<file path="src/rtl/async_fifo_rd_ctrl.sv">
// Read-side controller for the dual-clock FIFO: write-pointer synchroniser, read pointer, flags.
// Optional sticky underflow monitor is built when RD_CTRL_UNDERFLOW_EN is defined.
module async_fifo_rd_ctrl #(
    parameter int unsigned AWIDTH           = 3,
    parameter int unsigned SYNC_STAGES      = 2,
    parameter int unsigned ALMOST_EMPTY_LVL = 1,
    parameter int unsigned SHOWAHEAD        = 0
) (
    input  logic              rd_clk_i,
    input  logic              aclr_i,
    input  logic              rd_req_i,
    input  logic [AWIDTH:0]   wr_pntr_gray_i,
    output logic [AWIDTH-1:0] rd_pntr_o,
    output logic [AWIDTH:0]   rd_pntr_gray_o,
    output logic              rd_empty_o,
    output logic              rd_almost_empty_o,
    output logic [AWIDTH:0]   rd_usedw_o,
    output logic              rd_valid_o,
    output logic              rd_underflow_o
);

    localparam logic [AWIDTH:0] AeLvl = (AWIDTH + 1)'(ALMOST_EMPTY_LVL);

    logic [AWIDTH:0] sync_q [SYNC_STAGES];
    logic [AWIDTH:0] wr_sync_gray;
    logic [AWIDTH:0] wr_sync_bin;
    logic [AWIDTH:0] rd_bin_q;
    logic [AWIDTH:0] rd_bin_next;
    logic [AWIDTH:0] rd_gray_next;
    logic [AWIDTH:0] usedw_next;
    logic            accept;

    always_ff @(posedge rd_clk_i or posedge aclr_i) begin
        if (aclr_i) begin
            for (int i = 0; i < int'(SYNC_STAGES); i++) begin
                sync_q[i] <= '0;
            end
        end else begin
            sync_q[0] <= wr_pntr_gray_i;
            for (int i = 1; i < int'(SYNC_STAGES); i++) begin
                sync_q[i] <= sync_q[i-1];
            end
        end
    end

    assign wr_sync_gray = sync_q[SYNC_STAGES-1];

    always_comb begin
        wr_sync_bin = '0;
        for (int k = 0; k <= int'(AWIDTH); k++) begin
            wr_sync_bin[k] = ^(wr_sync_gray >> k);
        end
    end

    assign accept       = rd_req_i & ~rd_empty_o;
    assign rd_bin_next  = rd_bin_q + (AWIDTH + 1)'(accept);
    assign rd_gray_next = rd_bin_next ^ (rd_bin_next >> 1);
    // Modulo subtraction over AWIDTH+1 bits keeps a full FIFO at 2^AWIDTH rather than 0.
    assign usedw_next   = wr_sync_bin - rd_bin_next;

    always_ff @(posedge rd_clk_i or posedge aclr_i) begin
        if (aclr_i) begin
            rd_bin_q          <= '0;
            rd_pntr_gray_o    <= '0;
            rd_empty_o        <= 1'b1;
            rd_almost_empty_o <= 1'b1;
            rd_usedw_o        <= '0;
            rd_valid_o        <= 1'b0;
        end else begin
            rd_bin_q          <= rd_bin_next;
            rd_pntr_gray_o    <= rd_gray_next;
            rd_empty_o        <= (rd_gray_next == wr_sync_gray);
            rd_almost_empty_o <= (usedw_next <= AeLvl);
            rd_usedw_o        <= usedw_next;
            rd_valid_o        <= accept;
        end
    end

    if (SHOWAHEAD != 0) begin : g_showahead
        // Address the next word early so a registered-output RAM already shows the head word.
        assign rd_pntr_o = rd_bin_next[AWIDTH-1:0];
    end else begin : g_normal
        assign rd_pntr_o = rd_bin_q[AWIDTH-1:0];
    end

`ifdef RD_CTRL_UNDERFLOW_EN
    logic underflow_q;

    always_ff @(posedge rd_clk_i or posedge aclr_i) begin
        if (aclr_i) begin
            underflow_q <= 1'b0;
        end else if (rd_req_i & rd_empty_o) begin
            underflow_q <= 1'b1;
        end
    end

    assign rd_underflow_o = underflow_q;
`else
    assign rd_underflow_o = 1'b0;
`endif

endmodule

</file>
<file path="config.mk">
export PLATFORM = asap7
export DESIGN_NAME = async_fifo_rd_ctrl
export DESIGN_NICKNAME = d
export VERILOG_FILES = /design/src/rtl/async_fifo_rd_ctrl.sv
export SDC_FILE = /design/constraint.sdc
export NUM_CORES = 1
export LEC_CHECK = 0
export ABC_AREA = 1
export ABC_CLOCK_PERIOD_IN_PS = 400
export BUFFER_PORTS_ARGS = -buffer_cell BUFx2_ASAP7_75t_R
export CAP_MARGIN = 20
export CORE_MARGIN = 1
export CORE_UTILIZATION = 45
export CORNER = TC
export CTS_CLUSTER_DIAMETER = 25
export DETAILED_ROUTE_END_ITERATION = 8
export PLACE_DENSITY_LB_ADDON = 0.08
export SLEW_MARGIN = 20
export SYNTH_ARGS = -nofsm -noshare
export SYNTH_HDL_FRONTEND = slang
export SYNTH_SLANG_ARGS = --single-unit
</file>
<file path="constraint.sdc">
# times in ps, capacitances in fF
create_clock -name rd_clk_i -period 400 [get_ports rd_clk_i]
set_clock_uncertainty 10 [all_clocks]
set_input_delay 40 -clock rd_clk_i [delete_from_list [all_inputs] [get_ports rd_clk_i]]
set_output_delay 40 -clock rd_clk_i [all_outputs]
set_load 2 [all_outputs]
</file>
# Word level (Yosys, flattened, before mapping)
# Cells that the tools add are included.
# W data, S select, Z words.
totals:
  ff_bits: 23
  latch_bits: 0
  mem_bits_rw: 0
  rom_bits: 0
  input_bits: 7
  out_inout_bits: 15
  n_memories: 0
op_classes:
  addsub: 2
  n_mul: 0
  div_mod_pow: 0
  magnitude_cmp: 1
  n_eq_ne: 1
  shift: 0
  n_mux: 0
  bitwise: 3
  reduce_logical: 4
ops:
  columns: ["operator", "n"]
  rows:
  - ["$reduce_xor A4 Y1", 4]
  - ["$add A4 B1 Y4", 1]
  - ["$eq A4 B4 Y1", 1]
  - ["$le A4 B1 Y1 const B", 1]
  - ["$sub A4 B4 Y4", 1]
  - ["$xor A4 B3 Y4", 1]
  - ["$and A1 B1 Y1", 1]
  - ["$not A1 Y1", 1]

# Longest topological paths before layout
logic_depth:
  depth_word: 5
  mapped_depth: 11
  ltp_nobuf: 10

# Worst setup path after synthesis
# OpenSTA, ideal clock, no wires.
synth_path:
  path_type: "register to register"
  from: "register sync_q, in the netlist wr_sync_gray[3]"
  to: "register rd_almost_empty_o"
  setup_ps: 24.2
  arrival_ps: 330.4
  required_ps: 365.8
  slack_ps: 35.4
  path_stages_with_launch: 10
  path_cell_list: "DFFASRHQNx1 XOR2x2 XOR2x2 XOR2x1 OR2x2 FAx1 INVx1 FAx1 NAND2x1 AOI21x1"
synth_between:
  elab_chain_len: 3
  elab_cells_between_ends: 6
synth_lines:
  columns: ["element", "line", "text"]
  rows:
  - ["from (decl)", "24", "logic [AWIDTH:0] sync_q [SYNC_STAGES];"]
  - ["from (signal, indexed assignment)", "41", "sync_q[i] <= sync_q[i-1];"]
  - ["$reduce_xor A4 Y1", "51", "wr_sync_bin[k] = ^(wr_sync_gray >> k);"]
  - ["$sub A4 B4 Y4 (*)", "59", "assign usedw_next = wr_sync_bin - rd_bin_next;"]
  - ["$le A4 B1 Y1 (*)", "73", "rd_almost_empty_o <= (usedw_next <= AeLvl);"]
  - ["to (signal assigned)", "73", null]
  - ["to (decl)", "16", "output logic rd_almost_empty_o,"]
# Mark *: on every way between the ends. The rest lies on a longest branch, timed or not.

# Worst setup path after layout
layout_path:
  from: "register sync_q, in the netlist wr_sync_gray[2]"
  to: "register rd_almost_empty_o"
# Same word-level chain as after synthesis.

==> results by group <==
Logic synthesis
  – Dominant cell by count in the synthesized netlist: INVx1_ASAP7_75t_R
  – Number of synthesized register bits: 22
  – Share of the synthesized area in compound gates (AO/OA/AOI/OAI): 12.8%
  – Share of synthesized cell area in full adder, half adder and majority cells: 2.36%
  – Average cell area after synthesis: 0.149 sq um
  – Cell type with the highest aggregate area in the netlist: DFFASRHQNx1_ASAP7_75t_R
  – Yosys Warn Count: 1
  – Count of cell types in the netlist: 21
  – Cell types with the highest counts after synthesis: INVx1_ASAP7_75t_R, DFFASRHQNx1_ASAP7_75t_R, OAI21x1_ASAP7_75t_R
  – Area of the mapped netlist: 17.3 sq um
  – Share of synthesized cell area in and, or, nand and nor gates: 18.3%
  – Portion of synthesized cell area occupied by the leading cell type: between 40% and 50%
  – Largest family of logic cells by synthesized area: simple AND/OR/NAND/NOR gates
  – Most area-consuming cells after synthesis: DFFASRHQNx1_ASAP7_75t_R, INVx1_ASAP7_75t_R, OAI21x1_ASAP7_75t_R
  – Share of synthesized area occupied by flip-flops and latches: 48.2%
  – Commonest register cell after synthesis: DFFASRHQNx1_ASAP7_75t_R
  – Parity-gate share of the synthesized area counting xor and xnor cells: 7.58%
  – Asr flop ratio synth: 100%
  – Cell count after synthesis: about 120

Clock tree
  – Post-CTS Setup Bufs: 0
  – Source-to-sink clock delay at the later pin of the worst-skew pair: between 40 and 50 ps
  – Number of clock sinks seen by CTS: 22
  – Number of buffers inserted during clock tree synthesis: 3
  – Post-cts repair resize count: 0
  – Clock-pin transition on the worst setup and hold timing paths: 34 ps
  – CTS H-tree lvls: 1
  – CTS root buf: BUFx2_ASAP7_75t_R
  – Clock Path Buffers: 2
  – CTS tree: done
  – Count of hold-fix buffers inserted at cts: 9

Detailed routing
  – Number of vias per cell: 4.73
  – Overall via count from detail_route: 1,002
  – Number of design-rule violations left by the first detailed-router iteration: 7
  – Number of iterations in the first detailed-routing pass: 2
  – Wire length the detailed router placed on M2: 76 um
  – Aggregate routed wire length: 232 um
  – Top Layer Used: M5
  – ANT nets after route: 0
  – Wire length per cell after detailed routing: 1.09 um
  – M3 wire length: 126 um
  – Wire length on M4: roughly 22 um
  – Number of DRC violations after detailed routing: 0

Critical path
  – Worst r2r src: wr_sync_gray[2]
  – RR Endpoint: rd_almost_empty_o
  – Kind of critical path: reg -> reg
  – Launching instance or port of the critical path: wr_sync_gray[2]
  – Maximum fanout along the worst path: 3
  – Register-to-register setup slack: between 20 and 30 ps
  – Data required time of the critical path: ~420 ps
  – Endpoint arrival time on the critical path: 393 ps
  – Crit start category: flop
  – Crit path capture type: flop
  – Reg2reg path depth: 9

Die
  – Area of the die: roughly 67 sq um
  – Cell row count: 22
  – Core area: approximately 37 sq um
  – Die Y: 8.20 um
  – Number of top-level design ports: 22
  – Horizontal die dimension: around 8.2 um
  – Initial standard-cell utilization of the core: 47.3%

Placed design
  – Final GP Congestion: 0.486
  – IO Port Bufs: 20
  – DP Wirelength: 208 um
  – # placed instances: 200

STA
  – Worst-margin pin slew: 97.1 ps
  – Max-slew violation count: 0
  – Final Hold Fails: 0
  – Maximum clock rate: 2700 MHz
  – Setup-violating endpoint count in the final report: 0
  – Total negative setup slack: 0 ps
  – Worst max-slew margin expressed relative to the limit: 69.6%
  – Part of the cycle the worst path needs: 92.7%
  – Unrepaired setup endpoints after global routing: false
  – Worst-case hold slack: 6.26 ps
  – Final critical path time including I/O delays and setup: 371 ps

Power
  – Maximum ir drop on the vdd rail: 0.00421 V
  – Power density over cell area: 15,700 nW/um^2
  – Leakage: 12.1 nW

Cells and area
  – Post-Layout Cell Count: 212
  – Total inserted antenna cells: 0
  – Nets: around 180
  – Post-synthesis to final-layout area growth: 25.9%
  – Fraction of final layout cells sized beyond drive strength 1: ~31%

Global route
  – Remaining global-route overflow: 0
  – Global-route usage over all layers: 4.73%
  – Vias in the first global route: about 1,000
  – Largest net degree at the start of global routing: 13
  – Global-route wire length before repair: approximately 400 um

Worst hold path
  – End point of the most critical hold path: rd_valid_o
  – Worst hold path cell count: 2
  – Min-delay src: rd_req_i
  – Worst hold-check path type: in -> reg

Status
  – Result of the run: completed

Flow run
  – Max-cap violation count: 0
-- state kept, by name (all words and copies together) (netlist names) --
register	flops
rd_empty_o	1
wr_sync_gray	4
sync_q	4
rd_usedw_o	4
rd_valid_o	1
rd_pntr_gray_o	3
rd_bin_q	4
rd_almost_empty_o	1
-- where the power goes --
part           internal, mW  leakage [nW]  switching [mW]
registers            0.0910          3.92          0.0194
clock network       0.00787         0.205          0.0179
logic                0.0826          7.95           0.124
-- worst max path at each step --
stage | cells past startpoint | end | slack (ps)
2_1_floorplan | 9 | rd_almost_empty_o | 35
3_3_place_gp | 9 | rd_almost_empty_o | 33
3_5_place_dp | 9 | rd_almost_empty_o | 27
4_1_cts | 9 | rd_almost_empty_o | 27
5_1_grt | 9 | rd_almost_empty_o | 15
6_report | 9 | rd_almost_empty_o | 29
-- worst max-delay path, stage by stage, from the launching register on --
cell	delay, ps
DFFASRHQNx1_ASAP7_75t_R	77
XOR2x2_ASAP7_75t_R	47
XOR2x2_ASAP7_75t_R	35
XOR2x1_ASAP7_75t_R	30
OR2x2_ASAP7_75t_R	29
FAx1_ASAP7_75t_R	22
INVx1_ASAP7_75t_R	17
FAx1_ASAP7_75t_R	57
NAND2x1_ASAP7_75t_R	17
AOI21x1_ASAP7_75t_R	14
-- per-stage QoR --
stage	power [mW]	worst slack [ps]	utilization, %	area (sq um)
after floorplan	0.287	35.4	-	18.2
after global placement	0.319	33.4	57.2	20.9
after detailed placement	0.321	27.4	57.2	20.9
after CTS	0.347	27.2	59.6	21.8
after global routing	0.358	15.3	59.6	21.8
final	0.343	29.3	59.6	21.8
-- layout by cell type, fill, tap and decap left out, drive strengths merged, types with 2 or more instances in the layout --
cell type	instances
AND2	2
AOI21	9
INV	32
NAND2	7
OAI21	10
NOR2	10
XOR2	8
TIEHI	22
NAND3	6
BUF	35
FA	2
DFFASRHQN	22
-- per-layer routing --
layer / global-route usage, % / vias to the layer above
M7: 0 / -
M6: 0 / 0
M5: 1.68 / 0
M4: 2.09 / 10
M3: 10.9 / 39
M2: 8.35 / 543
M1: - / 410
-- area by class of cell --
cell class | instances | area [sq um]
clock buffers | 3 | 0.219
repair buffers | 32 | 2.38
inverters | 32 | 1.46
multi-input cells | 56 | 7.10
tie cells | 23 | 1.01
flip-flops and latches | 22 | 8.34
well taps | 44 | 1.28
fillers | 210 | 14.8
-- kinds of logic after synthesis --
family          count (synthesis)
simple gates                   27
buf+inv                        36
fa+ha+maj                       2
flops                          22
xor+xnor                        8
other cells                     2
compound gates                 19
Power figures use the tool's default switching activity.
